$ cat src/rtl/bullet_pkg.sv
// Shared definitions for the bullet pool.
//   SCREEN_W / SCREEN_H : visible playfield size in pixels (640 x 480)
//   dir_t               : 3-bit launch direction, 0=N, 1=NE ... 7=NW, clockwise
//   dir_sign_t          : per-axis unit sign (-1, 0, +1) of a direction
//   dir_sign()          : the direction-to-(dx,dy) sign table; y grows southward
//   idx_width()         : width of a slot index, at least 1 bit
package bullet_pkg;

  localparam int SCREEN_W = 640;
  localparam int SCREEN_H = 480;

  typedef enum logic [2:0] {
    DIR_N  = 3'd0,
    DIR_NE = 3'd1,
    DIR_E  = 3'd2,
    DIR_SE = 3'd3,
    DIR_S  = 3'd4,
    DIR_SW = 3'd5,
    DIR_W  = 3'd6,
    DIR_NW = 3'd7
  } dir_t;

  typedef struct packed {
    logic signed [1:0] sx;
    logic signed [1:0] sy;
  } dir_sign_t;

  localparam logic signed [1:0] S_NEG  = 2'sb11;
  localparam logic signed [1:0] S_ZERO = 2'sb00;
  localparam logic signed [1:0] S_POS  = 2'sb01;

  // North moves toward smaller y because scanlines count downward.
  function automatic dir_sign_t dir_sign(input dir_t d);
    dir_sign_t s;
    case (d)
      DIR_N:   s = '{sx: S_ZERO, sy: S_NEG};
      DIR_NE:  s = '{sx: S_POS,  sy: S_NEG};
      DIR_E:   s = '{sx: S_POS,  sy: S_ZERO};
      DIR_SE:  s = '{sx: S_POS,  sy: S_POS};
      DIR_S:   s = '{sx: S_ZERO, sy: S_POS};
      DIR_SW:  s = '{sx: S_NEG,  sy: S_POS};
      DIR_W:   s = '{sx: S_NEG,  sy: S_ZERO};
      DIR_NW:  s = '{sx: S_NEG,  sy: S_NEG};
      default: s = '{sx: S_ZERO, sy: S_ZERO};
    endcase
    return s;
  endfunction

  function automatic int idx_width(input int n);
    return (n > 1) ? $clog2(n) : 1;
  endfunction

endpackage

$ cat src/rtl/bullet_pool_if.sv
// Fire / kill handshake bundle between the game logic and the bullet pool.
//   fire_req   : level request to launch a bullet
//   ship_x/y   : launch position
//   fire_dir   : launch direction
//   fire_ack   : one-cycle pulse, the cycle after a fire was accepted
//   kill_valid : collision kill request for slot kill_idx
// master = game logic side, slave = bullet pool side.
interface bullet_pool_if
  import bullet_pkg::*;
#(
  parameter int COORD_W = 10,
  parameter int IDX_W   = 2
) ();

  logic               fire_req;
  logic [COORD_W-1:0] ship_x;
  logic [COORD_W-1:0] ship_y;
  dir_t               fire_dir;
  logic               fire_ack;
  logic               kill_valid;
  logic [IDX_W-1:0]   kill_idx;

  modport master (
    output fire_req, ship_x, ship_y, fire_dir, kill_valid, kill_idx,
    input  fire_ack
  );

  modport slave (
    input  fire_req, ship_x, ship_y, fire_dir, kill_valid, kill_idx,
    output fire_ack
  );

endinterface

$ cat src/rtl/bullet_slot.sv
// One bullet slot: position, direction, age, movement and pixel compare.
//   clk, reset        : clock, synchronous active-high reset
//   frame_tick        : advance the bullet one frame
//   load              : capture load_x/load_y/load_dir, start a new bullet
//   kill              : collision kill (ignored if the slot is not live)
//   px, py            : current scan pixel
//   active            : slot is live (registered)
//   hit               : combinational, live bullet covers (px,py)
// Build option BULLET_WRAP_EN: defined -> bullets leaving the playfield wrap
// to the opposite edge; undefined -> they are retired on that tick.
module bullet_slot
  import bullet_pkg::*;
#(
  parameter int COORD_W   = 10,
  parameter int SPEED     = 2,
  parameter int HALF_SIZE = 1,
  parameter int LIFETIME  = 90
) (
  input  logic               clk,
  input  logic               reset,
  input  logic               frame_tick,
  input  logic               load,
  input  logic               kill,
  input  logic [COORD_W-1:0] load_x,
  input  logic [COORD_W-1:0] load_y,
  input  dir_t               load_dir,
  input  logic [COORD_W-1:0] px,
  input  logic [COORD_W-1:0] py,
  output logic               active,
  output logic               hit
);

  localparam int AGE_W = $clog2(LIFETIME + 1);
  localparam logic [AGE_W-1:0]       AGE_LAST = AGE_W'(LIFETIME - 1);
  localparam logic signed [COORD_W:0] STEP    = (COORD_W + 1)'(SPEED);
  localparam logic signed [COORD_W:0] HALF    = (COORD_W + 1)'(HALF_SIZE);
  localparam logic signed [COORD_W:0] X_SPAN  = (COORD_W + 1)'(SCREEN_W);
  localparam logic signed [COORD_W:0] Y_SPAN  = (COORD_W + 1)'(SCREEN_H);

  logic [COORD_W-1:0] x;
  logic [COORD_W-1:0] y;
  dir_t               dir;
  logic [AGE_W-1:0]   age;

  dir_sign_t               sgn;
  logic signed [COORD_W:0] nx;
  logic signed [COORD_W:0] ny;
  logic [COORD_W-1:0]      x_next;
  logic [COORD_W-1:0]      y_next;
  logic                    leave;
  logic signed [COORD_W:0] hx;
  logic signed [COORD_W:0] hy;

  function automatic logic signed [COORD_W:0] step_of(input logic signed [1:0] s);
    if (s > 2'sb00)      return STEP;
    else if (s < 2'sb00) return -STEP;
    else                 return '0;
  endfunction

  // One step can overshoot an edge by at most SPEED, so a single fold suffices.
  function automatic logic [COORD_W-1:0] wrap(input logic signed [COORD_W:0] v,
                                               input logic signed [COORD_W:0] span);
    logic signed [COORD_W:0] t;
    if (v[COORD_W])    t = v + span;
    else if (v >= span) t = v - span;
    else               t = v;
    return t[COORD_W-1:0];
  endfunction

  function automatic logic in_range(input logic signed [COORD_W:0] v,
                                    input logic signed [COORD_W:0] span);
    return !v[COORD_W] && (v < span);
  endfunction

  assign sgn = dir_sign(dir);
  assign nx  = $signed({1'b0, x}) + step_of(sgn.sx);
  assign ny  = $signed({1'b0, y}) + step_of(sgn.sy);

`ifdef BULLET_WRAP_EN
  assign leave  = 1'b0;
  assign x_next = wrap(nx, X_SPAN);
  assign y_next = wrap(ny, Y_SPAN);
`else
  assign leave  = !in_range(nx, X_SPAN) || !in_range(ny, Y_SPAN);
  assign x_next = nx[COORD_W-1:0];
  assign y_next = ny[COORD_W-1:0];
`endif

  // Stored coordinates are kept after retirement; gating on active keeps
  // stale positions off the screen.
  assign hx  = $signed({1'b0, px}) - $signed({1'b0, x});
  assign hy  = $signed({1'b0, py}) - $signed({1'b0, y});
  assign hit = active && (hx <= HALF) && (hx >= -HALF)
                      && (hy <= HALF) && (hy >= -HALF);

  // Priority: kill, then load, then frame advance.
  always_ff @(posedge clk) begin
    if (reset) begin
      active <= 1'b0;
      x      <= '0;
      y      <= '0;
      dir    <= DIR_N;
      age    <= '0;
    end else if (kill && active) begin
      active <= 1'b0;
    end else if (load) begin
      active <= 1'b1;
      x      <= load_x;
      y      <= load_y;
      dir    <= load_dir;
      age    <= '0;
    end else if (frame_tick && active) begin
      if ((age == AGE_LAST) || leave) begin
        active <= 1'b0;
      end else begin
        x   <= x_next;
        y   <= y_next;
        age <= age + 1'b1;
      end
    end
  end

endmodule

$ cat src/rtl/bullet_pool.sv
// Pool of N_BULLETS independent bullets for a 640x480 sprite engine.
//   clk, reset  : clock, synchronous active-high reset
//   frame_tick  : one-cycle pulse per video frame
//   fire_bus    : fire/kill handshake (bullet_pool_if.slave)
//   px, py      : scan pixel being rendered
//   pix_on      : registered, a live bullet covers the previous (px,py)
//   pix_idx     : registered, lowest slot covering it (0 when none)
//   active      : per-slot live mask
//   full        : every slot is live
// Build option BULLET_WRAP_EN selects wrap-around vs retire at the screen
// edge (see bullet_slot).
module bullet_pool
  import bullet_pkg::*;
#(
  parameter int N_BULLETS = 4,
  parameter int COORD_W   = 10,
  parameter int SPEED     = 2,
  parameter int HALF_SIZE = 1,
  parameter int LIFETIME  = 90,
  parameter int COOLDOWN  = 8
) (
  input  logic                            clk,
  input  logic                            reset,
  input  logic                            frame_tick,
  bullet_pool_if.slave                    fire_bus,
  input  logic [COORD_W-1:0]              px,
  input  logic [COORD_W-1:0]              py,
  output logic                            pix_on,
  output logic [idx_width(N_BULLETS)-1:0] pix_idx,
  output logic [N_BULLETS-1:0]            active,
  output logic                            full
);

  localparam int IDX_W = idx_width(N_BULLETS);
  localparam int CD_W  = $clog2(COOLDOWN + 2);
  localparam logic [CD_W-1:0] CD_LOAD = CD_W'(COOLDOWN);

  logic [CD_W-1:0]      cooldown;
  logic                 accept;
  logic [IDX_W-1:0]     free_idx;
  logic [N_BULLETS-1:0] load_vec;
  logic [N_BULLETS-1:0] kill_vec;
  logic [N_BULLETS-1:0] hit_vec_p0;
  logic [IDX_W-1:0]     hit_idx_p0;
  logic                 hit_any_p0;

  // Allocation looks only at registered slot state, so a slot retired this
  // cycle becomes available on the next one.
  assign full   = &active;
  assign accept = fire_bus.fire_req && !full && (cooldown == '0);

  always_comb begin
    free_idx = '0;
    for (int i = N_BULLETS - 1; i >= 0; i--) begin
      if (!active[i]) free_idx = IDX_W'(i);
    end
  end

  always_comb begin
    hit_idx_p0 = '0;
    for (int i = N_BULLETS - 1; i >= 0; i--) begin
      if (hit_vec_p0[i]) hit_idx_p0 = IDX_W'(i);
    end
  end

  assign hit_any_p0 = |hit_vec_p0;

  for (genvar g = 0; g < N_BULLETS; g++) begin : g_slot
    assign load_vec[g] = accept && (free_idx == IDX_W'(g));
    assign kill_vec[g] = fire_bus.kill_valid && (fire_bus.kill_idx == IDX_W'(g));

    bullet_slot #(
      .COORD_W   (COORD_W),
      .SPEED     (SPEED),
      .HALF_SIZE (HALF_SIZE),
      .LIFETIME  (LIFETIME)
    ) u_slot (
      .clk        (clk),
      .reset      (reset),
      .frame_tick (frame_tick),
      .load       (load_vec[g]),
      .kill       (kill_vec[g]),
      .load_x     (fire_bus.ship_x),
      .load_y     (fire_bus.ship_y),
      .load_dir   (fire_bus.fire_dir),
      .px         (px),
      .py         (py),
      .active     (active[g]),
      .hit        (hit_vec_p0[g])
    );
  end

  // p0 -> registered outputs: ack, cooldown, pixel hit
  always_ff @(posedge clk) begin
    if (reset) begin
      fire_bus.fire_ack <= 1'b0;
      cooldown          <= '0;
      pix_on            <= 1'b0;
      pix_idx           <= '0;
    end else begin
      fire_bus.fire_ack <= accept;
      if (accept) begin
        cooldown <= CD_LOAD;
      end else if (frame_tick && (cooldown != '0)) begin
        cooldown <= cooldown - 1'b1;
      end
      pix_on  <= hit_any_p0;
      pix_idx <= hit_any_p0 ? hit_idx_p0 : '0;
    end
  end

endmodule
$ cat src/flat_wrapper.sv
// flat-port wrapper written by rule: the top's interface ports become plain ports
module bullet_pool_flat import bullet_pkg::*;
#(
  parameter int N_BULLETS = 4,
  parameter int COORD_W   = 10,
  parameter int SPEED     = 2,
  parameter int HALF_SIZE = 1,
  parameter int LIFETIME  = 90,
  parameter int COOLDOWN  = 8
)
  (clk, reset, frame_tick, px, py, pix_on, pix_idx, active, full, fire_bus_fire_req, fire_bus_ship_x, fire_bus_ship_y, fire_bus_fire_dir, fire_bus_kill_valid, fire_bus_kill_idx, fire_bus_fire_ack);
  bullet_pool_if #(.COORD_W(COORD_W)) fire_bus_i ();
  input  logic clk;
  input  logic reset;
  input  logic frame_tick;
  input  logic [COORD_W-1:0] px;
  input  logic [COORD_W-1:0] py;
  output logic pix_on;
  output logic [idx_width(N_BULLETS)-1:0] pix_idx;
  output logic [N_BULLETS-1:0] active;
  output logic full;
  input wire logic [$bits(fire_bus_i.fire_req)-1:0] fire_bus_fire_req;
  input wire logic [$bits(fire_bus_i.ship_x)-1:0] fire_bus_ship_x;
  input wire logic [$bits(fire_bus_i.ship_y)-1:0] fire_bus_ship_y;
  input wire logic [$bits(fire_bus_i.fire_dir)-1:0] fire_bus_fire_dir;
  input wire logic [$bits(fire_bus_i.kill_valid)-1:0] fire_bus_kill_valid;
  input wire logic [$bits(fire_bus_i.kill_idx)-1:0] fire_bus_kill_idx;
  output wire logic [$bits(fire_bus_i.fire_ack)-1:0] fire_bus_fire_ack;
  assign fire_bus_i.fire_req = fire_bus_fire_req;
  assign fire_bus_i.ship_x = fire_bus_ship_x;
  assign fire_bus_i.ship_y = fire_bus_ship_y;
  assign fire_bus_i.fire_dir = fire_bus_fire_dir;
  assign fire_bus_i.kill_valid = fire_bus_kill_valid;
  assign fire_bus_i.kill_idx = fire_bus_kill_idx;
  assign fire_bus_fire_ack = fire_bus_i.fire_ack;
  bullet_pool #(.N_BULLETS(N_BULLETS), .COORD_W(COORD_W), .SPEED(SPEED), .HALF_SIZE(HALF_SIZE), .LIFETIME(LIFETIME), .COOLDOWN(COOLDOWN)) u_core (.clk(clk), .reset(reset), .frame_tick(frame_tick), .fire_bus(fire_bus_i), .px(px), .py(py), .pix_on(pix_on), .pix_idx(pix_idx), .active(active), .full(full));
endmodule
$ cat config.mk
export PLATFORM = ihp-sg13g2
export DESIGN_NAME = bullet_pool_flat
export DESIGN_NICKNAME = d
export VERILOG_FILES = /design/src/rtl/bullet_pkg.sv /design/src/rtl/bullet_pool_if.sv /design/src/rtl/bullet_slot.sv /design/src/rtl/bullet_pool.sv /design/src/flat_wrapper.sv
export SDC_FILE = /design/constraint.sdc
export NUM_CORES = 1
export LEC_CHECK = 0
export BUFFER_PORTS_ARGS = -buffer_cell sg13g2_buf_2
export CAP_MARGIN = 10
export CELL_PAD_IN_SITES_DETAIL_PLACEMENT = 0
export CELL_PAD_IN_SITES_GLOBAL_PLACEMENT = 2
export CORE_UTILIZATION = 41
export CTS_CLUSTER_DIAMETER = 80
export DETAILED_ROUTE_END_ITERATION = 7
export PLACE_DENSITY = 0.93
export SLEW_MARGIN = 20
export SYNTH_ARGS = -nofsm -noshare
export SYNTH_HDL_FRONTEND = slang
export SYNTH_SLANG_ARGS = --single-unit
$ cat constraint.sdc
create_clock -name clk -period 5.55 [get_ports clk]
set_input_delay 1.11 -clock clk [delete_from_list [all_inputs] [get_ports clk]]
set_output_delay 1.11 -clock clk [all_outputs]
set_load 0.01 [all_outputs]
==> results.yml, run 1 <==
floorplan:
  die_area_mm2: 0.0842
  start_util: 0.414
  die_h_um: 290
  ios: 59
  coreArea_mm2: 0.0646
  rows: 67
  fp.dieW_um: 290
  tap_cells: 0
clock_tree:
  cts_sinks: 148
  clock_latency_ns: 0.38
  htreeDepth: 5
  cts-hold-fix-buffers: 0
  cts_resized: 0
  clockBufferDepth: 3
  postCtsSetupRepairBufs: 0
  clk_pin_slew_worst_paths_ns: 0.03
  numCtsBuffers: 49
  cts_tree: "done"
  cts-root-buf: "buf_8"
critical_path:
  startpoint_type: "primary input"
  cp.arrival_ns: 3.56
  path_buf_inv: 3
  crit_top_cell: "a221oi_1"
  path_delay_family: "compound AO/OA/AOI/OAI gates"
  r2r_start: "u_core.g_slot[1].u_slot.x[3]"
  path_cells: "buf_2 -> buf_1 -> inv_1 -> a221oi_1 -> nor2_1 -> a221oi_1 -> xnor2_1 -> nand3_1 -> a221oi_1 -> mux2_1 -> nand3b_1 -> a22oi_1 -> nor2b_1 -> a21oi_1"
  cp.depth: 14
  worst-endpoint-required_ns: 5.80
  cp_slowest_cell: "a221oi_1"
  cp_max_fo: 8
  worstSetupPathType: "primary input to flop"
  ff2ff_path_depth: 14
  max_stage_delay_ns: 0.39
  startpoint: "px[2]"
  endpoint_kind: "flop"
routing:
  num_vias: 15400
  ant_nets: 0
  wirelength_um: 67300
  dr.pass1.iters: 5
  metal4_length_um: 3810
  wl_metal2_um: 32400
  vias_per_cell: 6.70
  wl_per_cell_um: 29.2
  dr_wl_metal3_um: 30900
  route.detailed.drc: 0
  drt-initial-drc-count: 1061
layout:
  diodes: 0
  drive_gt1_frac: 0.0665
  fin_util: 0.438
  final_common_cell: "nor2_1"
  area_growth_pct: 5.95
  num-fill-cells: 4146
  stdcell_count: 2301
  final_cell_area_mm2: 0.0283
  multiInputGateArea_mm2: 0.0162
  nets: 2341
  final_cell_mix: "nor2_1 (232), o21ai_1 (215), nand2_1 (194)"
  final-seq-area_mm2: 0.00725
sta:
  maxSlewViolCount: 0
  final-hold-violation-count: 0
  period_minus_slack_ns: 3.31
  fin_crit_sh: 0.597
  slew_headroom: 0.771
  rsz0062_at_grt: "no"
  hold-worst-slack_ns: 0.318
  finalWorstSetupSlack_ns: 2.24
  timing.fmax_mhz: 302
  drv_fanout: 1
  finalSetupViolCount: 0
  worstMarginPinSlew_ns: 0.573
  clock_skew_ns: 0.00995
  setup_tns_ns: 0
power_and_ir_drop:
  p_leak_nw: 2350
  switching_share: 0.229
  comb_power_share: 0.136
  cellPowerDensity_mw_per_mm2: 115
  pwr-share-seq: 0.467
  p_int_mw: 2.51
  ir_drop_v: 0.00622
  p_switching_mw: 0.746
  clkPwrFrac: 0.397
  total_power_mw: 3.25
place:
  dp_hpwl_um: 53800
  place_area_mm2: 0.0267
  port_buffers: 58
  dp.cells: 2240
  place_congestion: 0.504
  pre_cts_slack_ns: 1.91
synthesis:
  synth_xor_area_frac: 0.0299
  synth_area_leader_cell: "dfrbpq_1"
  yosys-top-cells-area: "dfrbpq_1 (27%), o21ai_1 (7.3%), nor2_1 (6.3%), nand2_1 (5.3%), a221oi_1 (5.2%)"
  syn_area_mm2: 0.0267
  netlist.area_leader.share: 0.272
  synthMuxAreaShare: 0.0279
  synth_compound_area_frac: 0.216
  synth.avg_cell_area_um2: 12.3
  yosys_warnings: 1
  ys_seq_elements: 148
  synth_ff_type: "dfrbpq_1"
  ys_seq_area_frac: 0.272
  synth_cells: 2164
  ys_types: 42
  synth_comb_area_leader: "simple AND/OR/NAND/NOR gates"
  synth-simple-area-share: 0.332
min_path:
  min_path_type: "flop to flop"
  worstHoldPathCells: 2
  worstHoldStart: "u_core.cooldown[0]"
global_route:
  grt_max_degree: 17
  grt_pass1_vias: 14600
  antenna_found_initial: 0
  grt_pass1_wl_um: 102000
  grt.total_usage: 0.103
  overflow: 0
status:
  violations: "max-fanout violations"
  status: "complete, but fails checks"
run:
  drv_cap: 0
area by class of cell:
type                            instances  area share
Sequential cell                       148       0.256
Clock buffer                           49      0.0532
Timing Repair Buffer                  203      0.0558
Multi-Input combinational cell       1626       0.572
Inverter                              115      0.0229
Clock inverter                         12     0.00231
Tie cell                              148      0.0380
sequential cells by signal (all words and copies together) (netlist names), 2 cells and up:
name                         cells
u_core.g_slot.u_slot.dir        12
u_core.pix_idx                   2
u_core.g_slot.u_slot.x          40
u_core.g_slot.u_slot.active      4
u_core.cooldown                  4
u_core.g_slot.u_slot.sgn        16
u_core.g_slot.u_slot.y          40
u_core.g_slot.u_slot.age        28
cells by family (layout without fill, tap and decap cells):
kind of cell / Yosys count / count (layout)
other cells: 1 / 148
compound gates: 550 / 550
xor+xnor: 55 / 55
buf+inv: 389 / 379
mux: 41 / 41
flops: 148 / 148
simple gates: 980 / 980
worst paths after layout:
check,to,slack [ns]
worst max-delay path,u_core.pix_on,2.24
worst min-delay path,u_core.cooldown[0],0.32
worst max register to register,u_core.pix_on,2.93
worst min register to register,u_core.cooldown[0],0.32
power groups by stage:
stage | Sequential, mW | Combinational, mW | Clock [mW]
floorplan | 1.50 | 0.360 | 0
global placement | 1.53 | 0.425 | 0
detailed placement | 1.53 | 0.433 | 0
CTS | 1.52 | 0.435 | 1.30
global route | 1.52 | 0.490 | 1.35
finish | 1.52 | 0.443 | 1.29
synthesized netlist by cell type (45+ instances only):
| library cell | number |
|---|---|
| a21o_1 | 45 |
| nand2_1 | 194 |
| nand3_1 | 71 |
| a221oi_1 | 95 |
| nor4_1 | 45 |
| buf_2 | 60 |
| buf_1 | 167 |
| nand2b_1 | 72 |
| nor2b_1 | 51 |
| inv_1 | 107 |
| nor2_1 | 232 |
| a21oi_1 | 149 |
| dfrbpq_1 | 148 |
| o21ai_1 | 215 |
| nor3_1 | 94 |
worst register-to-register path, stage delays in order, from the launching register on:
cell and delay [ns]:
dfrbpq_1 0.18, buf_1 0.13, buf_1 0.16, inv_1 0.07, a221oi_1 0.05, a21o_1 0.15
a221oi_1 0.40, xnor2_1 0.18, nand3_1 0.11, a221oi_1 0.25, mux2_1 0.15, nand3b_1 0.21
a22oi_1 0.30, nor2b_1 0.08, a21oi_1 0.08
layer usage:
| layer | global-route usage | vias to the layer above | share of wire |
|---|---|---|---|
| Metal5 | 0.000530 | - | 0.0027 |
| Metal4 | 0.00655 | 21 | 0.057 |
| Metal3 | 0.170 | 575 | 0.46 |
| Metal2 | 0.241 | 7097 | 0.48 |
| Metal1 | - | 7729 | - |
No activity file was read; power rests on OpenSTA's default activity.
==> run 2, diff against run 1 <==
Settings changed: CORE_UTILIZATION 41 to 36, PLACE_DENSITY 0.93 to 0.87.
Clock period 5.55 ns to 2.7 ns, I/O delays scaled along.
==> run 2 against run 1 <==
  * The run still ends with max-fanout violations unresolved
  * Critical path depth down 2
  * Global-route usage down 1.0 points
  * Highest routed layer unchanged
  * Sequential cell count is the same
  * Setup slack worse by 2.0 ns
  * Clock-buffer cell count unchanged
  * Largest cell class unchanged
  * Wire length rose by 1.1%
  * Clock skew about the same
  * Power is 110% higher
  * Hold slack got worse by 0.0026 ns
  * Non-clock buffer count up 43
  * Register-to-register slack lost 2.7 ns
==> results.yml, run 2 (same netlist as run 1, synthesis figures left out) <==
sta:
  setup_tns_ns: 0
  hold-worst-slack_ns: 0.315
  worstMarginPinSlew_ns: 0.633
  maxSlewViolCount: 0
  timing.fmax_mhz: 408
  period_minus_slack_ns: 2.45
  final-hold-violation-count: 0
  fin_crit_sh: 0.909
  finalSetupViolCount: 0
  drv_fanout: 1
  clock_skew_ns: 0.00981
  finalWorstSetupSlack_ns: 0.246
  slew_headroom: 0.748
  rsz0062_at_grt: "no"
power_and_ir_drop:
  cellPowerDensity_mw_per_mm2: 233
  p_leak_nw: 2850
  clkPwrFrac: 0.394
  p_switching_mw: 1.51
  comb_power_share: 0.138
  switching_share: 0.227
  pwr-share-seq: 0.468
  p_int_mw: 5.16
  ir_drop_v: 0.00732
min_path:
  min_path_type: "flop to flop"
  hold_end: "u_core.cooldown[0]"
  worstHoldPathCells: 2
  worstHoldStart: "u_core.cooldown[0]"
critical_path:
  cp_max_fo: 8
  rrSetupSlack_ns: 0.25
  worstSetupPathType: "flop to flop"
  r2r_start: "u_core.g_slot[1].u_slot.y[2]"
  endpoint_kind: "flop"
  worst-endpoint-required_ns: 2.96
  cp.arrival_ns: 2.71
  r2r-end: "u_core.g_slot[1].u_slot.y[3]"
  startpoint_type: "flop"
  ff2ff_path_depth: 12
clock_tree:
  htreeDepth: 5
  cts_tree: "done"
  clock_latency_ns: 0.38
  clk_pin_slew_worst_paths_ns: 0.03
  numCtsBuffers: 49
  cts_sinks: 148
  cts-root-buf: "buf_8"
  cts-hold-fix-buffers: 0
  clockBufferDepth: 3
floorplan:
  die_h_um: 307
  die_area_mm2: 0.0945
  coreArea_mm2: 0.0729
  tap_cells: 0
  fp.dieW_um: 307
  ios: 59
  start_util: 0.366
  rows: 71
place:
  dp_hpwl_um: 55300
  place_congestion: 0.480
  pre_cts_slack_ns: -0.0964
  port_buffers: 58
routing:
  metal4_length_um: 4200
  route.detailed.drc: 0
  num_vias: 15600
  dr_wl_metal3_um: 30000
  wirelength_um: 68000
  dr.pass1.iters: 5
  ant_nets: 0
  vias_per_cell: 6.63
  wl_metal2_um: 33700
  wl_per_cell_um: 29.0
  drt-initial-drc-count: 1319
global_route:
  grt.total_usage: 0.0926
  antenna_found_initial: 0
  grt_pass1_wl_um: 103000
  overflow: 0
  grt_max_degree: 17
  grt_pass1_vias: 14600
status:
  status: "complete, but fails checks"
  violations: "max-fanout violations"
layout:
  largestRegisters: "u_core.g_slot.u_slot.x (40), u_core.g_slot.u_slot.y (40), u_core.g_slot.u_slot.age (28)"
  diodes: 0
  nets: 2384
  final_cell_mix: "nor2_1 (232), o21ai_1 (215), nand2_1 (194)"
  drive_gt1_frac: 0.0695
  area_growth_pct: 7.24
  final_common_cell: "nor2_1"
run:
  drv_cap: 0
-- run 2: cell types whose count changed in the layout (fill, tap and decap cells not counted) --
cell   previous run  this run
buf_1           145       178
buf_2            58        67
buf_8            33        34
-- run 2: metal layers --
| metal | vias to the layer above | part of all wire | GRT usage |
|---|---|---|---|
| Metal1 | 7820 | - | - |
| Metal2 | 7096 | 0.50 | 0.226 |
| Metal3 | 623 | 0.44 | 0.149 |
| Metal4 | 11 | 0.062 | 0.00310 |
| Metal5 | - | 0.0014 | 0 |
-- run 2: power groups by stage --
stage	clock, mW	combinational, mW	sequential [mW]
final	2.63	0.921	3.12
after global routing	2.77	1.02	3.13
after CTS	2.66	0.905	3.12
after detailed placement	0	0.901	3.15
after global placement	0	0.884	3.14
after floorplan	0	0.740	3.09
-- run 2: worst max-delay path by stage --
| stage | startpoint | endpoint | slack [ns] | cells past startpoint |
|---|---|---|---|---|
| after floorplan | px[1] | u_core.pix_idx[0] | 0.38 | 15 |
| after global placement | px[0] | u_core.pix_idx[0] | -0.007 | 14 |
| after detailed placement | px[0] | u_core.pix_idx[1] | -0.1 | 14 |
| after CTS | u_core.g_slot[3].u_slot.x[1] | u_core.pix_idx[1] | 0.17 | 13 |
| after global routing | u_core.g_slot[3].u_slot.x[1] | u_core.pix_idx[1] | 0.02 | 14 |
| final | u_core.g_slot[1].u_slot.y[2] | u_core.g_slot[1].u_slot.y[3] | 0.25 | 12 |
-- run 2: timing repair --
action | CTS | global route
resized for setup | 0 | 0
setup buffers | 0 | 3
endpoints found under the setup margin | 0 | 3
-- run 2: worst max-delay path, stage by stage, from the launching register on --
cell      delay, ns
dfrbpq_1       0.21
buf_1          0.18
nor3_1         0.24
nand3_1        0.28
a21oi_1        0.17
o21ai_1        0.10
or2_1          0.15
nor3_2         0.24
nor2_1         0.18
buf_1          0.21
a21o_1         0.15
a221oi_1       0.15
nor2_1         0.06
-- run 2: cell type report --
type                       instances  area (um2)
clock buffer                      49        1500
multi-input combinational       1626       16200
sequential                       148        7250
tie                              148        1070
inverter                         115         648
clock inverter                    12        65.3
timing repair buffer             246        1920
fill                            4801       44300
-- run 2: per-stage QoR --
stage,cell area [um2],util,std cells,power (mW)
5_1_grt,28600,0.393,2344,6.92
6_report,28600,0.393,2344,6.67
3_5_place_dp,27000,0.371,2280,4.05
2_1_floorplan,27800,-,2311,3.83
4_1_cts,28600,0.392,2341,6.68
3_3_place_gp,27000,0.371,2280,4.03
==> run 3, diff against run 2 <==
Clock period 2.7 ns to 2.2 ns, I/O delays scaled along.
==> run 3 against run 2 <==
  * The run still ends with max-fanout violations unresolved
  * Power rose by 24%
  * Sequential share of layout area down 1.5 points
  * Combinational power up 36%
  * Critical path depth is 3 higher
  * Register-to-register slack worse by 0.20 ns
  * Final cell count increased by 8.8%
  * Non-clock buffer count up 206
  * Critical endpoint is now u_core.pix_on
  * Largest cell class unchanged
==> results.yml, run 3 (same netlist as run 1, synthesis figures left out) <==
routing:
  wl_metal2_um: 35300
  route.detailed.drc: 0
  drt-initial-drc-count: 1134
  wl_per_cell_um: 27.6
  wirelength_um: 70500
  vias_per_cell: 6.42
  dr_wl_metal3_um: 30800
  num_vias: 16400
  dr.pass1.iters: 5
  ant_nets: 0
  metal4_length_um: 4360
critical_path:
  rrSetupSlack_ns: 0.05
  startpoint_type: "primary input"
  cp_max_fo: 8
  cp.arrival_ns: 2.42
  endpoint_kind: "flop"
  worstSetupPathType: "primary input to flop"
  ff2ff_path_depth: 16
  worst-endpoint-required_ns: 2.45
  r2r_start: "u_core.g_slot[0].u_slot.x[1]"
  r2r-end: "u_core.pix_on"
place:
  dp_hpwl_um: 57400
  port_buffers: 58
  place_area_mm2: 0.0287
  dp.cells: 2466
  place_congestion: 0.481
  pre_cts_slack_ns: -0.406
power_and_ir_drop:
  p_int_mw: 6.42
  cellPowerDensity_mw_per_mm2: 272
  total_power_mw: 8.31
  clkPwrFrac: 0.388
  comb_power_share: 0.150
  pwr-share-seq: 0.461
  ir_drop_v: 0.00797
  switching_share: 0.227
  p_leak_nw: 2760
  p_switching_mw: 1.89
layout:
  largestRegisters: "u_core.g_slot.u_slot.x (40), u_core.g_slot.u_slot.y (40), u_core.g_slot.u_slot.age (28)"
  drive_gt1_frac: 0.0957
  final_cell_mix: "buf_1 (322), nor2_1 (231), o21ai_1 (215)"
  fin_util: 0.419
  nets: 2590
  stdcell_count: 2550
  diodes: 0
  area_growth_pct: 14.5
  num-fill-cells: 4732
  final_cell_area_mm2: 0.0306
  final_common_cell: "buf_1"
clock_tree:
  cts-root-buf: "buf_8"
  cts_tree: "done"
  clk_pin_slew_worst_paths_ns: 0.03
  numCtsBuffers: 49
  cts-hold-fix-buffers: 0
  clockBufferDepth: 3
  clock_latency_ns: 0.38
  htreeDepth: 5
  cts_sinks: 148
sta:
  fin_crit_sh: 0.988
  maxSlewViolCount: 0
  slew_headroom: 0.835
  setup_tns_ns: 0
  drv_fanout: 1
  rsz0062_at_grt: "yes"
  finalWorstSetupSlack_ns: 0.0258
  timing.fmax_mhz: 460
  hold-worst-slack_ns: 0.293
  final-hold-violation-count: 0
  period_minus_slack_ns: 2.17
  worstMarginPinSlew_ns: 0.415
  finalSetupViolCount: 0
  clock_skew_ns: 0.0113
floorplan:
  die_area_mm2: 0.0945
  rows: 71
  fp.dieW_um: 307
  start_util: 0.366
  ios: 59
  die_h_um: 307
  coreArea_mm2: 0.0729
  tap_cells: 0
status:
  status: "complete, but fails checks"
  violations: "max-fanout violations"
global_route:
  overflow: 0
  grt_max_degree: 17
  grt_pass1_wl_um: 107000
  grt_pass1_vias: 15400
  grt.total_usage: 0.0960
  antenna_found_initial: 0
min_path:
  hold_end: "u_core.g_slot[3].u_slot.x[0]"
  worstHoldPathCells: 3
  min_path_type: "primary input to flop"
  worstHoldStart: "fire_bus_ship_x[0]"
run:
  drv_cap: 0
==> run 3: cell count changes in the layout (fill, tap and decap cells not counted), moves of 2 or more <==
cell / before / now
buf_1: 178 / 322
buf_2: 67 / 103
buf_4: 0 / 15
buf_8: 34 / 45
dfrbpq_1: 148 / 139
dfrbpq_2: 0 / 9
nor2b_1: 51 / 49
nor2b_2: 4 / 6
nor3_1: 94 / 92
nor3_2: 8 / 10
nor4_1: 45 / 42
nor4_2: 5 / 8
==> run 3: routing by layer <==
metal | track usage | part of all wire | vias to the layer above
Metal1 | - | - | 8241
Metal2 | 0.234 | 0.50 | 7456
Metal3 | 0.153 | 0.44 | 657
Metal4 | 0.00490 | 0.062 | 14
Metal5 | 0 | 0.0012 | -
==> run 3: how the worst max path moves through the flow <==
stage | from | to
floorplan | px[0] | u_core.pix_idx[0]
global placement | px[0] | u_core.pix_idx[1]
detailed placement | px[1] | u_core.pix_on
CTS | u_core.g_slot[0].u_slot.x[1] | u_core.pix_on
global route | u_core.g_slot[0].u_slot.x[1] | u_core.pix_on
finish | px[0] | u_core.pix_on
==> run 3: area by class of cell <==
class	instances	area [um2]	area share
clock buffer	49	1500	0.0492
tie	148	1070	0.0351
clock inverter	12	65.3	0.00214
inverter	115	648	0.0212
multi-input combinational	1626	16200	0.531
timing repair buffer	452	3770	0.123
sequential	148	7270	0.238
==> run 3: power groups by stage <==
stage          Sequential (mW)  Combinational, mW  Clock, mW
6_report                  3.83               1.25       3.23
2_1_floorplan             3.80              0.908          0
5_1_grt                   3.84               1.38       3.40
4_1_cts                   3.83               1.21       3.26
3_5_place_dp              3.86               1.20          0
3_3_place_gp              3.86               1.18          0
==> run 3: repair_timing <==
item / in CTS / in global routing
setup endpoints to repair: 5 / 83
setup buffers: 1 / 22
pin swaps: 2 / 34
resized for setup: 1 / 29
==> run 3: worst max-delay path, stage by stage <==
cell and delay, ns:
buf_2 0.11, buf_1 0.11, nor2b_2 0.04, a221oi_1 0.21, or4_1 0.18, a221oi_1 0.12
nor3_2 0.17, mux2_1 0.20, a221oi_1 0.21, mux2_1 0.15, nand3b_1 0.14, a22oi_1 0.12
buf_2 0.12, nor2b_1 0.04, a21oi_1 0.06
